## src/rtl/med_blocos_stream.sv

```systemverilog
// Streaming FATOR x FATOR block downscaler (rounded mean or top-left decimation).
// Keeps one accumulator row; valid/ready handshake on both sides; 1 pixel/clk at full rate.
module med_blocos_stream #(
    parameter int DATA_W     = 8,
    parameter int IMG_W      = 160,
    parameter int IMG_H      = 120,
    parameter int LOG2_FATOR = 2
) (
    input  logic              clk,
    input  logic              rst_n,
    input  logic              modo,
    input  logic [DATA_W-1:0] in_data,
    input  logic              in_sof,
    input  logic              in_valid,
    output logic              in_ready,
    output logic [DATA_W-1:0] out_data,
    output logic              out_sof,
    output logic              out_eol,
    output logic              out_valid,
    input  logic              out_ready,
    output logic              frame_done
);
    localparam int L     = LOG2_FATOR;
    localparam int FATOR = 1 << L;
    localparam int OUT_W = IMG_W / FATOR;
    localparam int ACC_W = DATA_W + 2 * L;
    localparam int CW    = (IMG_W > 1) ? $clog2(IMG_W) : 1;
    localparam int RW    = (IMG_H > 1) ? $clog2(IMG_H) : 1;
    localparam int BXW   = (OUT_W > 1) ? $clog2(OUT_W) : 1;
    localparam int RND   = (1 << (2 * L)) >> 1;

    localparam logic [CW-1:0] COL_LAST = CW'(IMG_W - 1);
    localparam logic [CW-1:0] COL_MASK = CW'(FATOR - 1);
    localparam logic [RW-1:0] ROW_LAST = RW'(IMG_H - 1);
    localparam logic [RW-1:0] ROW_MASK = RW'(FATOR - 1);

    logic [CW-1:0]     col_q, col_d, col_s;
    logic [RW-1:0]     row_q, row_d, row_s;
    logic              mode_q, mode_d, mode_s;
    logic [DATA_W-1:0] out_data_q, out_data_d;
    logic              out_valid_q, out_valid_d;
    logic              out_sof_q, out_sof_d;
    logic              out_eol_q, out_eol_d;
    logic              out_last_q, out_last_d;
    logic              frame_done_q, frame_done_d;

    logic [ACC_W-1:0]  acc_mem [OUT_W];
    logic [ACC_W-1:0]  acc_rd_s, acc_wdata_s;
    logic              acc_we_s;
    logic [BXW-1:0]    bx_s;
    logic              accept_s, first_s, emit_s;
    logic [ACC_W:0]    sum_s;
    logic [DATA_W-1:0] res_s;

    assign in_ready   = !out_valid_q || out_ready;
    assign accept_s   = in_valid && in_ready;
    assign out_data   = out_data_q;
    assign out_valid  = out_valid_q;
    assign out_sof    = out_sof_q;
    assign out_eol    = out_eol_q;
    assign frame_done = frame_done_q;

    // Effective pixel position, block role, accumulator update and block result
    always_comb begin
        col_s    = in_sof ? CW'(0) : col_q;
        row_s    = in_sof ? RW'(0) : row_q;
        bx_s     = BXW'(col_s >> L);
        first_s  = ((col_s & COL_MASK) == CW'(0)) && ((row_s & ROW_MASK) == RW'(0));
        emit_s   = ((col_s & COL_MASK) == COL_MASK) && ((row_s & ROW_MASK) == ROW_MASK);
        // A frame start (explicit or by counter wrap) picks up the new mode for its first pixel
        mode_s   = ((col_s == CW'(0)) && (row_s == RW'(0))) ? modo : mode_q;
        acc_rd_s = acc_mem[bx_s];
        acc_we_s = accept_s && (first_s || !mode_s);
        if (first_s) begin
            acc_wdata_s = ACC_W'(in_data);
        end else begin
            acc_wdata_s = acc_rd_s + ACC_W'(in_data);
        end
        sum_s = (ACC_W+1)'(acc_rd_s) + (ACC_W+1)'(in_data) + (ACC_W+1)'(RND);
        if (L == 0) begin
            res_s = in_data;
        end else if (mode_s) begin
            res_s = acc_rd_s[DATA_W-1:0];
        end else begin
            res_s = DATA_W'(sum_s >> (2 * L));
        end
    end

    // Next-state for counters, latched mode and the output register
    always_comb begin
        col_d        = col_q;
        row_d        = row_q;
        mode_d       = mode_q;
        out_valid_d  = out_valid_q && !out_ready;
        out_data_d   = out_data_q;
        out_sof_d    = out_sof_q;
        out_eol_d    = out_eol_q;
        out_last_d   = out_last_q;
        frame_done_d = out_valid_q && out_ready && out_last_q;
        if (accept_s) begin
            mode_d = mode_s;
            if (col_s == COL_LAST) begin
                col_d = CW'(0);
                row_d = (row_s == ROW_LAST) ? RW'(0) : row_s + RW'(1);
            end else begin
                col_d = col_s + CW'(1);
                row_d = row_s;
            end
            if (emit_s) begin
                out_valid_d = 1'b1;
                out_data_d  = res_s;
                out_sof_d   = (bx_s == BXW'(0)) && ((row_s >> L) == RW'(0));
                out_eol_d   = (bx_s == BXW'(OUT_W - 1));
                out_last_d  = (bx_s == BXW'(OUT_W - 1)) && (row_s == ROW_LAST);
            end else begin
                out_last_d = out_last_q;
            end
        end else begin
            mode_d = mode_q;
        end
    end

    // State registers with synchronous active-low reset
    always_ff @(posedge clk) begin
        if (!rst_n) begin
            col_q        <= CW'(0);
            row_q        <= RW'(0);
            mode_q       <= 1'b0;
            out_valid_q  <= 1'b0;
            out_data_q   <= DATA_W'(0);
            out_sof_q    <= 1'b0;
            out_eol_q    <= 1'b0;
            out_last_q   <= 1'b0;
            frame_done_q <= 1'b0;
        end else begin
            col_q        <= col_d;
            row_q        <= row_d;
            mode_q       <= mode_d;
            out_valid_q  <= out_valid_d;
            out_data_q   <= out_data_d;
            out_sof_q    <= out_sof_d;
            out_eol_q    <= out_eol_d;
            out_last_q   <= out_last_d;
            frame_done_q <= frame_done_d;
        end
    end

    // Accumulator row storage; contents need no reset
    always_ff @(posedge clk) begin
        if (acc_we_s) begin
            acc_mem[bx_s] <= acc_wdata_s;
        end
    end
endmodule
```

## config.mk

```make
export PLATFORM = ihp-sg13g2
export DESIGN_NAME = med_blocos_stream
export DESIGN_NICKNAME = d
export VERILOG_FILES = /design/src/rtl/med_blocos_stream.sv
export SDC_FILE = /design/constraint.sdc
export NUM_CORES = 1
export LEC_CHECK = 0
export BUFFER_PORTS_ARGS = -buffer_cell sg13g2_buf_4
export CAP_MARGIN = 20
export CORE_ASPECT_RATIO = 2
export CORE_UTILIZATION = 53
export CTS_BUF_LIST = sg13g2_buf_4 sg13g2_buf_8
export DETAILED_ROUTE_END_ITERATION = 16
export GPL_TIMING_DRIVEN = 0
export PLACE_DENSITY = 0.83
export REMOVE_ABC_BUFFERS = 1
export SYNTH_ARGS = -nofsm -noshare
export SYNTH_HDL_FRONTEND = slang
export SYNTH_SLANG_ARGS = --single-unit
export TNS_END_PERCENT = 5
```

## constraint.sdc

```tcl
create_clock -name clk -period 3.15 [get_ports clk]
set_input_delay 0.63 -clock clk [delete_from_list [all_inputs] [get_ports clk]]
set_output_delay 0.63 -clock clk [all_outputs]
set_load 0.1 [all_outputs]
```

After elaboration in Yosys (flattened, before gate mapping)
Memory sizes are Yosys's and may differ from the RTL's.
Cells that the tools add are included.

word-level totals
  register bits after elaboration = 29
  RAM bits = 480
  output and inout port bits = 13
  logic and storage cells = 54
  memories = 1

cells by class
  add/sub/neg operators = 5
  equality and inequality tests = 5
  muxes and demuxes = 12
  reductions and logical operators = 22

memories
  name     depth  bits a word  read ports  clocked after memory_dff  wr ports  line  source
  acc_mem  40     12           1           0                         1         47    logic [ACC_W-1:0] acc_mem [OUT_W];

operators with widths
  operator                 count
  $add A12 B8 Y12          2
  $mux W8                  3
  $logic_not A7 Y1         3
  $mux W7                  3
  $logic_not A8 Y1         2
  $add A12 B4 Y12 const B  1
  $mux W12                 1
  $logic_and A1 B1 Y1      10
  $add A8 B1 Y8 const B    1
  $eq A8 B8 Y1 const B     1
  $add A7 B1 Y7 const B    1
  $eq A7 B7 Y1 const B     1
  $eq A6 B6 Y1 const B     1
  $logic_not A6 Y1         1
  $mux W1                  5
  $eq A2 B2 Y1 const B     2
  $logic_not A1 Y1         3
  $logic_or A1 B1 Y1       2
  $reduce_and A2 Y1        1

Longest topological paths before layout
Gate-level depths: netlist of run 1.

  depth after elaboration = 9
  mapped depth = 23
  depth with buffers taken out = 14

Worst setup path after synthesis of run 1
No wires, ideal clock.

  kind = input -> register
  start = input in_sof
  end = memory acc_mem[12][11] (netlist bit)
  setup time = 130 ps
  arrival time = 2,767 ps
  required time = 3,020 ps
  slack = 253 ps
  stages = 21
  cells stage by stage = buf_4 -> buf_8 -> or2_1 -> buf_2 -> buf_8 -> a221oi_1 -> a21o_1 -> nand4_1 -> or4_1 -> buf_4 -> xnor2_1 -> nor3_1 -> o21ai_1 -> a21oi_2 -> a22oi_1 -> buf_2 -> or3_1 -> a21o_1 -> buf_8 -> buf_16 -> o21ai_1

between the ends
  cells in the longest elaborated chain, start to end = 9
  elaborated cells between the ends (all ways) = 17
  those cells by class = 1 x add/sub; 6 x mux; 9 x reduce/logical; 1 x memory

RTL lines
  element                                                  line  source
  start: declaration                                       13    input logic in_sof,
  branches (longest 9 deep; another with $mem_v2 Z40 W12)  n/a
  end: declaration                                         47

Parallel ways; which one is timed is not known.

Worst setup path after layout of run 1
  start = register col_q[7]
  end = memory acc_mem[3][11] (netlist bit)

between the ends
  cells in the longest elaborated chain, start to end = 9
  elaborated cells between the ends (all ways) = 12
  those cells by class = 1 x add/sub; 5 x mux; 5 x reduce/logical; 1 x memory

RTL lines
  element                                                  line  source
  start: declaration                                       37    logic [CW-1:0] col_q, col_d, col_s;
  start signal: assignment                                 136   col_q <= col_d;
  $mux W8 (*)                                              65    col_s = in_sof ? CW'(0) : col_q;
  branches (longest 8 deep; another with $mem_v2 Z40 W12)  n/a

Every way passes the cells marked *.

==> flow_metrics.tcl, run 1 <==
set metrics [dict create \
    status "finished, violations left" \
    failed_checks "max-fanout violations, negative setup slack" \
    min-delay-start "acc_mem[12][10]$_DFFE_PP_" \
    r2r-end "acc_mem[3][11]$_DFFE_PP_" \
    criticalPathCategory "register to register" \
    clock_path_buffers 3 \
    finalNonFillerCells 3523 \
    area_delta_synth_final_pct 17.9 \
    overflow 0 \
    drv_slew 0 \
    ys_seq_elements 509 \
    slew_headroom 0.757 \
    ys_seq_area_frac 0.537 \
    r2r_start "col_q[7]$_SDFFE_PN0P_" \
    avgSynthCellArea_um2 16.8 \
    critPathMaxStageDelay_ns 0.50 \
    crit_top_cell "o21ai_1" \
    post-place-ws_ns -2.68 \
    pin_count 27 \
    setup-tns-final_ns -101.27 \
    r2r_setup_slack_ns -0.48 \
    via_per_inst 7.17 \
    rsz0062_at_grt "yes" \
    nFillCells 3983 \
    port_buffers 26 \
    tapCellCount 0 \
    wl_metal3_mm 45.4 \
    synth_comb_area_leader "compound AO/OA/AOI/OAI gates" \
    nets 3538 \
    finalClockSkew_ns 0.0182 \
    final_common_cell "nand2_1" \
    h-tree-depth 4 \
    synthMuxAreaShare 0.0283 \
    routabilityCongestion 0.517 \
    cts_made_buffers 81 \
    synth_compound_area_frac 0.174 \
    period_needed_ns 3.63 \
    clock_latency_ns 0.37 \
    holdBufCountCts 0 \
    netlist_area_um2 46400 \
    fanout_violations 1 \
    avgRoutedWirePerCell_um 37.9 \
    row_count 110 \
    synth-main-ff-cell "dfrbpq_1" \
    syn_inst 2765 \
    cts_tree "built" \
    drive_gt1_frac 0.108 \
    ant_nets 0 \
    clock-sinks 509 \
    routed-wl-metal4_mm 30.6 \
    arrival_ns 3.85 \
    root_buffer "buf_8" \
    r2r_cells 18 \
    clock.fmax_mhz 275 \
    seq_area_um2 24900 \
    dieArea_um2 111000 \
    diodes 0 \
    die_w_um 244 \
    core_area_um2 86800 \
    grt_max_degree 17 \
    clk_pin_slew_ns 0.04 \
    antenna_found_initial 0 \
    crit_end "acc_mem[3][11]$_DFFE_PP_" \
    track_usage 0.154 \
    hp-class "register to register" \
    initial_core_util 0.535 \
    critPathCaptureType "register" \
    min_period_over_period 1.15 \
    startpoint "col_q[7]$_SDFFE_PN0P_" \
    slowest_stage "nor2_1" \
    synthSimpleGateAreaFrac 0.169 \
    yosys_warnings 1 \
    vias 25200 \
    yosysUniqueCellTypes 42 \
    grt_pass1_vias 22700 \
    routed_wl_mm 133 \
    wl_metal2_mm 56.2 \
    ir_worst_vdd_mv 4.90 \
    drv_cap 0 \
    setup-violations-final 333 \
    leakagePower_nw 2400 \
    worst_pin_slew_ns 0.609 \
    mostFrequentLayoutCells "nand2_1, o21ai_1, tiehi, dfrbpq_1, buf_1" \
    worstPathCellList "buf_1 -> nor3_1 -> nor2_1 -> a21oi_1 -> nor4_2 -> and2_2 -> nor2b_1 -> a221oi_1 -> o21ai_1 -> buf_4 -> nand3_1 -> a22oi_1 -> buf_1 -> o21ai_1 -> a21o_2 -> buf_8 -> buf_8 -> o21ai_1" \
    dr.pass1.iters 8 \
    multi_input_area_um2 17900 \
    grt_pass1_wl_mm 187 \
    power_density_nw_per_um2 241 \
    crit_path_max_fanout 8 \
    setup_slack_ns -0.483 \
    placedCellCount 3328 \
    detail_route.iter0.violations 3157 \
    hold_viol 0 \
    die_h_um 454 \
    synthXorXnorAreaFrac 0.00876 \
    start_kind "register" \
    drc 0 \
    critical_path_required_ns 3.37 \
    place_hpwl_mm 95.4 \
]
## cell families after synthesis
family	Yosys count
flops	509
mux	67
other cells	1
xor+xnor	28
compound gates	829
simple gates	965
buf+inv	366
## how the worst min path moves through the flow
stage                                endpoint  slack (ns)  cells after the start
floorplan            acc_mem[12][5]$_DFFE_PP_        0.26                      2
global placement     acc_mem[14][2]$_DFFE_PP_        0.27                      2
detailed placement   acc_mem[15][2]$_DFFE_PP_        0.28                      2
CTS                  acc_mem[15][2]$_DFFE_PP_        0.28                      2
global route         acc_mem[20][0]$_DFFE_PP_        0.29                      2
finish              acc_mem[12][10]$_DFFE_PP_        0.28                      2
## flip-flops by register name, summed over array words and instances (netlist names), 7 cells and up
name      cells
acc_mem     480
row_q         7
out_data      8
col_q         8
## area by class of cell
type | count | share of cell area
multi-input cells | 1889 | 0.327
tie cells | 509 | 0.0675
clock buffers | 82 | 0.0353
flip-flops and latches | 509 | 0.456
repair buffers | 500 | 0.111
inverters | 34 | 0.00358
## repair_timing
action | CTS | global route
pin swaps | 78 | 35
resized for setup | 378 | 41
setup buffers | 110 | 10
setup endpoints to repair | 488 | 404
cloned | 0 | 0
## per-stage QoR
step	power, W	utilization	hold WS (ns)	instance area (µm²)
final	0.0132	0.631	0.283	54700
after global routing	0.0134	0.631	0.291	54700
after CTS	0.0130	0.627	0.284	54400
after detailed placement	0.00947	0.570	0.275	49500
after global placement	0.00939	0.540	0.269	46900
after floorplan	0.00923	-	0.260	46500
## cell usage after synthesis (4+ instances only)
cell,n,area share
buf_16,14,0.014
nor4_1,7,0.0016
nor2b_1,26,0.0051
buf_2,57,0.011
mux4_1,5,0.0041
o21ai_1,549,0.11
or2_1,14,0.0027
a21oi_2,6,0.0019
buf_1,207,0.032
inv_1,31,0.0036
or4_1,7,0.0022
nand4_1,30,0.0070
mux2_1,62,0.024
nand2b_1,36,0.0070
nand2_1,605,0.095
buf_8,21,0.011
or3_1,4,0.0011
nand3b_1,20,0.0055
nor3_1,16,0.0031
a21oi_1,76,0.015
a21o_1,25,0.0068
nand3_1,37,0.0072
and3_1,13,0.0036
and2_1,37,0.0072
a22oi_1,134,0.031
xnor2_1,26,0.0081
dfrbpq_1,509,0.54
a221oi_1,37,0.012
buf_4,33,0.010
nor2_1,88,0.014
and4_1,8,0.0025
nor2_2,8,0.0019
## per-layer routing
metal,part of all wire,track usage
Metal2,0.42,0.375
Metal3,0.34,0.187
Metal4,0.23,0.0769
Metal5,0.0083,0.000222
## critical path: cells and delay by family (launching register included)
| family | cells | cell delay, ns |
|---|---|---|
| flops | 1 | 0.21 |
| buf+inv | 5 | 0.77 |
| simple gates | 6 | 1.36 |
| compound gates | 7 | 1.12 |
## where the power goes
part	internal (W)	switching (W)
registers	0.00877	0.0000144
clock network	0.00192	0.00168
logic	0.000273	0.000550
No activity file was read; power rests on OpenSTA's default activity.
==> run 2: changes to the inputs <==
--- a/config.mk
+++ b/config.mk
@@ -8,11 +8,11 @@
 export BUFFER_PORTS_ARGS = -buffer_cell sg13g2_buf_4
 export CAP_MARGIN = 20
 export CORE_ASPECT_RATIO = 2
-export CORE_UTILIZATION = 53
+export CORE_UTILIZATION = 63
 export CTS_BUF_LIST = sg13g2_buf_4 sg13g2_buf_8
 export DETAILED_ROUTE_END_ITERATION = 16
 export GPL_TIMING_DRIVEN = 0
-export PLACE_DENSITY = 0.83
+export PLACE_DENSITY = 0.94
 export REMOVE_ABC_BUFFERS = 1
 export SYNTH_ARGS = -nofsm -noshare
 export SYNTH_HDL_FRONTEND = slang
==> run 2 against run 1 <==
The flow still finishes with violations (max-fanout violations, negative setup slack). Die area down 14%. Clock skew rose by 0.0051 ns. Worst hold slack improved by 0.010 ns. Clock power up 8.3%. Cell area up 1.1%. Highest routed layer unchanged. Critical path type unchanged.
==> flow_metrics.tcl, run 2 (synthesis results as in run 1) <==
set metrics [dict create \
    avgRoutedWirePerCell_um 56.3 \
    drv_slew 0 \
    h-tree-depth 4 \
    drive_gt1_frac 0.109 \
    nets 3581 \
    rsz0062_at_grt "yes" \
    detail_route.iter0.violations 7775 \
    dieArea_um2 95100 \
    min_period_over_period 1.35 \
    crit_path_max_fanout 8 \
    seq_area_um2 24900 \
    grt_pass1_vias 27100 \
    pin_count 27 \
    start_kind "register" \
    largest_register_ff_count 480 \
    status "finished, violations left" \
    die_h_um 419 \
    clk_pin_slew_ns 0.05 \
    grt_max_degree 17 \
    setup_slack_ns -1.12 \
    multi_input_area_um2 17900 \
    drv_cap 0 \
    leakagePower_nw 1680 \
    hp-class "register to register" \
    ir_worst_vdd_mv 8.61 \
    top_register "acc_mem" \
    via_per_inst 9.38 \
    clock_path_buffers 3 \
    cts_made_buffers 81 \
    clock_latency_ns 0.37 \
    min-delay-start "acc_mem[25][8]$_DFFE_PP_" \
    worst_pin_slew_ns 0.538 \
    dr.pass1.iters 14 \
    core_area_um2 73100 \
    root_buffer "buf_8" \
    routed_wl_mm 201 \
    slew_headroom 0.785 \
    holdWs_ns 0.294 \
    ant_nets 0 \
    r2r_cells 21 \
    hold_viol 0 \
    fanout_violations 1 \
    r2r_setup_slack_ns -1.12 \
    vias 33500 \
    nFillCells 2091 \
    power_density_nw_per_um2 247 \
    track_usage 0.235 \
    initial_core_util 0.635 \
    routabilityCongestion 0.540 \
    port_buffers 26 \
    antenna_found_initial 1 \
    tapCellCount 0 \
    hold-path-endpoint "acc_mem[25][8]$_DFFE_PP_" \
    drc 0 \
    final_common_cell "nand2_1" \
    area_delta_synth_final_pct 19.2 \
    criticalPathCategory "register to register" \
    clock.fmax_mhz 234 \
    place_hpwl_mm 99.5 \
    critical_path_required_ns 3.35 \
    mostFrequentLayoutCells "nand2_1, o21ai_1, tiehi, dfrbpq_1, buf_1" \
    period_needed_ns 4.27 \
    critPathCaptureType "register" \
    setup-tns-final_ns -303.33 \
    finalClockSkew_ns 0.0233 \
    die_w_um 227 \
    row_count 101 \
    setup-violations-final 457 \
    r2r_start "col_q[7]$_SDFFE_PN0P_" \
    cts_tree "built" \
    clock-sinks 509 \
    r2r-end "acc_mem[1][11]$_DFFE_PP_" \
    failed_checks "max-fanout violations, negative setup slack" \
    grt_pass1_wl_mm 243 \
    arrival_ns 4.46 \
    overflow 0 \
    min_delay_path_depth 2 \
]
-- run 2: area by class of cell --
| cell class | instances | area share |
|---|---|---|
| flip-flops and latches | 509 | 0.451 |
| multi-input cells | 1889 | 0.324 |
| repair buffers | 543 | 0.120 |
| tie cells | 509 | 0.0668 |
| clock buffers | 82 | 0.0350 |
| inverters | 34 | 0.00351 |
| diodes | 1 | 0.0000984 |
-- run 2: worst max-delay path, cell delays in order, from the launching register on --
cell      delay, ns
dfrbpq_1       0.23
buf_1          0.30
inv_1          0.33
nand3_1        0.21
buf_1          0.19
or3_1          0.24
nand4_1        0.26
or4_1          0.31
buf_8          0.11
xnor2_1        0.19
nor3_1         0.21
o21ai_1        0.16
buf_4          0.14
a21oi_2        0.09
a22oi_1        0.21
buf_1          0.13
or3_1          0.16
a21o_2         0.16
buf_8          0.11
buf_16         0.09
buf_16         0.08
o21ai_1        0.16
-- run 2: layer usage --
layer,vias up,global-route usage,routed length (µm)
Metal5,-,0.00176,9740
Metal4,1974,0.197,64800
Metal3,5697,0.267,60300
Metal2,14800,0.516,65900
Metal1,10900,-,-
-- run 2: where the power goes --
part / internal, W / switching [W] / total (W)
combinational: 0.000279 / 0.000719 / 0.000998
sequential: 0.00876 / 0.0000169 / 0.00877
clock: 0.00193 / 0.00197 / 0.00390
total: 0.0110 / 0.00270 / 0.0137
-- run 2: per-stage QoR --
step           total power [W]  setup WS, ns  std cells   util  area [µm²]
2_1_floorplan          0.00923         -1.48       2941      -       46500
3_3_place_gp           0.00938         -5.16       2967  0.641       46900
3_5_place_dp           0.00947         -2.35       3332  0.677       49500
4_1_cts                 0.0130        -0.181       3522  0.745       54500
5_1_grt                 0.0136        -0.861       3567  0.757       55300
6_report                0.0137         -1.12       3567  0.757       55300
-- run 2: timing repair --
action,4_1_cts,5_1_grt
pin swaps,101,50
resized for setup,378,54
endpoints found under the setup margin,490,428
setup buffers,112,57
hold buffers,0,0
-- run 2: worst max-delay path by stage --
stage	start	endpoint	cells after the start
finish	col_q[7]$_SDFFE_PN0P_	acc_mem[1][11]$_DFFE_PP_	21
global placement	col_q[4]$_SDFFE_PN0P_	acc_mem[16][9]$_DFFE_PP_	14
global route	col_q[5]$_SDFFE_PN0P_	acc_mem[1][11]$_DFFE_PP_	24
detailed placement	in_sof	acc_mem[22][11]$_DFFE_PP_	24
CTS	in_sof	acc_mem[39][11]$_DFFE_PP_	23
floorplan	col_q[4]$_SDFFE_PN0P_	acc_mem[15][9]$_DFFE_PP_	14
==> run 3: changes to the inputs <==
--- a/config.mk
+++ b/config.mk
@@ -8,11 +8,12 @@
 export BUFFER_PORTS_ARGS = -buffer_cell sg13g2_buf_4
 export CAP_MARGIN = 20
 export CORE_ASPECT_RATIO = 2
-export CORE_UTILIZATION = 63
+export CORE_UTILIZATION = 65
 export CTS_BUF_LIST = sg13g2_buf_4 sg13g2_buf_8
+export CTS_CLUSTER_DIAMETER = 120
 export DETAILED_ROUTE_END_ITERATION = 16
 export GPL_TIMING_DRIVEN = 0
-export PLACE_DENSITY = 0.94
+export PLACE_DENSITY = 0.95
 export REMOVE_ABC_BUFFERS = 1
 export SYNTH_ARGS = -nofsm -noshare
 export SYNTH_HDL_FRONTEND = slang
==> constraint.sdc (replaced) <==
create_clock -name clk -period 5.1 [get_ports clk]
set_input_delay 1.02 -clock clk [delete_from_list [all_inputs] [get_ports clk]]
set_output_delay 1.02 -clock clk [all_outputs]
set_load 0.1 [all_outputs]
==> run 3 against run 2 <==
The run still ends with max-fanout violations, negative setup slack unresolved. Global-route usage down 3.4 points. Sequential share of layout area up 3.3 points. Clock skew down 0.0096 ns. Final cell count down 4.1%. Non-clock buffer count down 144. Via count down 20%. Critical endpoint is now acc_mem[12][7]$_DFFE_PP_. Largest power group unchanged.
==> flow_metrics.tcl, run 3 (synthesis results as in run 1) <==
set metrics [dict create \
    hp-class "register to register" \
    dr.pass1.iters 8 \
    crit_path_max_fanout 8 \
    die_w_um 224 \
    power_frac_comb 0.054 \
    critPathCaptureType "register" \
    netSwitchingFraction 0.173 \
    routed-wl-metal4_mm 39.0 \
    finalClockSkew_ns 0.0137 \
    detail_route.iter0.violations 4183 \
    avgRoutedWirePerCell_um 41.9 \
    hold_viol 0 \
    power_frac_seq 0.669 \
    grt_pass1_vias 24300 \
    routed_wl_mm 144 \
    final_common_cell "nand2_1" \
    ir_worst_vdd_mv 2.75 \
    period_needed_ns 5.17 \
    wl_metal2_mm 54.5 \
    p_clk_frac 0.278 \
    place_hpwl_mm 101 \
    criticalPathCategory "input port to register" \
    min_delay_path_depth 2 \
    h-tree-depth 4 \
    cts_tree "built" \
    startpoint "in_sof" \
    wl_metal3_mm 48.1 \
    rsz0062_at_grt "yes" \
    vias 26800 \
    r2r_cells 25 \
    leakagePower_nw 1590 \
    status "finished, violations left" \
    area_delta_synth_final_pct 11.1 \
    via_per_inst 7.84 \
    cts_made_buffers 81 \
    tapCellCount 0 \
    clock-sinks 509 \
    dieArea_um2 92500 \
    r2r-end "acc_mem[12][7]$_DFFE_PP_" \
    finalNonFillerCells 3422 \
    diodes 0 \
    drive_gt1_frac 0.0482 \
    root_buffer "buf_8" \
    pin_count 27 \
    holdWs_ns 0.284 \
    initial_core_util 0.658 \
    fanout_violations 1 \
    p_total_w 0.00811 \
    clk_pin_slew_ns 0.04 \
    failed_checks "max-fanout violations, negative setup slack" \
    placedCellCount 3334 \
    top_register "acc_mem" \
    die_h_um 413 \
    grt_max_degree 17 \
    row_count 99 \
    holdBufCountCts 0 \
    power_density_nw_per_um2 157 \
    routabilityCongestion 0.558 \
    p_int_w 0.00670 \
    p_sw_w 0.00140 \
    largest_register_ff_count 480 \
    min-delay-start "acc_mem[3][9]$_DFFE_PP_" \
    setup-violations-final 21 \
    antenna_found_initial 0 \
    slew_headroom 0.740 \
    clock_path_buffers 3 \
    setup-tns-final_ns -0.761 \
    start_kind "input port" \
    nets 3437 \
    r2r_start "col_q[4]$_SDFFE_PN0P_" \
    arrival_ns 5.39 \
    drc 0 \
    track_usage 0.200 \
    setup_slack_ns -0.0706 \
    drv_cap 0 \
    ant_nets 0 \
    r2r_setup_slack_ns 0 \
    mostFrequentLayoutCells "nand2_1, o21ai_1, dfrbpq_1, tiehi, buf_1" \
    clock_latency_ns 0.36 \
    clock.fmax_mhz 193 \
    overflow 0 \
    drv_slew 0 \
    critical_path_required_ns 5.32 \
    hold-path-endpoint "acc_mem[3][9]$_DFFE_PP_" \
    min_period_over_period 1.01 \
    core_area_um2 70600 \
    placed_cell_area_um2 49500 \
    port_buffers 26 \
    grt_pass1_wl_mm 206 \
    final_area_um2 51600 \
    worst_pin_slew_ns 0.651 \
]
-- run 3: cell count changes in the layout (fill, tap and decap cells not counted), moves of 16 or more --
cell and change:
buf_1 +18, buf_16 -31, buf_2 -29, buf_4 -48, buf_8 -54, nor2_1 +16, nor2_2 -16
-- run 3: what timing repair did --
| item | CTS | global route |
|---|---|---|
| gates resized for setup | 12 | 11 |
| setup endpoints to repair | 282 | 160 |
| pin swaps | 3 | 2 |
| setup buffers | 6 | 1 |
-- run 3: worst max path at each step --
stage,endpoint,slack [ns]
6_report,acc_mem[12][7]$_DFFE_PP_,-0.07
5_1_grt,acc_mem[18][4]$_DFFE_PP_,-0.02
4_1_cts,acc_mem[14][9]$_DFFE_PP_,0.01
3_5_place_dp,acc_mem[14][9]$_DFFE_PP_,-1.20
3_3_place_gp,acc_mem[15][9]$_DFFE_PP_,-3.25
2_1_floorplan,acc_mem[15][9]$_DFFE_PP_,0.47
-- run 3: cell type report --
| class | instances | area (µm²) |
|---|---|---|
| clock buffer | 82 | 1930 |
| fill | 2485 | 19000 |
| inverter | 34 | 191 |
| multi-input combinational | 1889 | 17700 |
| sequential | 509 | 24900 |
| tie | 509 | 3690 |
| timing repair buffer | 399 | 3130 |
-- run 3: through the flow --
stage | worst slack [ns] | util
2_1_floorplan | 0.472 | -
3_3_place_gp | -3.25 | 0.664
3_5_place_dp | -1.20 | 0.702
4_1_cts | 0.0137 | 0.730
5_1_grt | -0.0162 | 0.731
6_report | -0.0706 | 0.731
-- run 3: critical path, cell delays in order --
cell      delay [ns]
buf_4           0.09
buf_2           0.17
buf_1           0.18
buf_2           0.17
nand2b_1        0.13
buf_2           0.20
nor2_1          0.24
buf_2           0.27
buf_2           0.25
a22oi_1         0.12
o21ai_1         0.17
a21o_1          0.20
or4_1           0.11
buf_1           0.18
xnor2_1         0.20
nor3_1          0.08
o21ai_1         0.13
nand2_1         0.14
xnor2_1         0.13
nor2_1          0.10
xnor2_1         0.16
buf_2           0.20
buf_1           0.21
buf_1           0.17
buf_1           0.22
o21ai_1         0.15
-- run 3: metal layers --
layer	GRT usage	vias up	part of all wire
Metal1	-	10700	-
Metal2	0.478	12200	0.38
Metal3	0.236	3645	0.34
Metal4	0.128	331	0.27
Metal5	0.000522	-	0.013
-- run 3: power groups by stage --
stage	sequential [W]	combinational (W)	clock [W]
after detailed placement	0.00548	0.000375	0
after global placement	0.00548	0.000314	0
after global routing	0.00542	0.000447	0.00232
after CTS	0.00542	0.000387	0.00218
final	0.00542	0.000434	0.00225
after floorplan	0.00548	0.000225	0
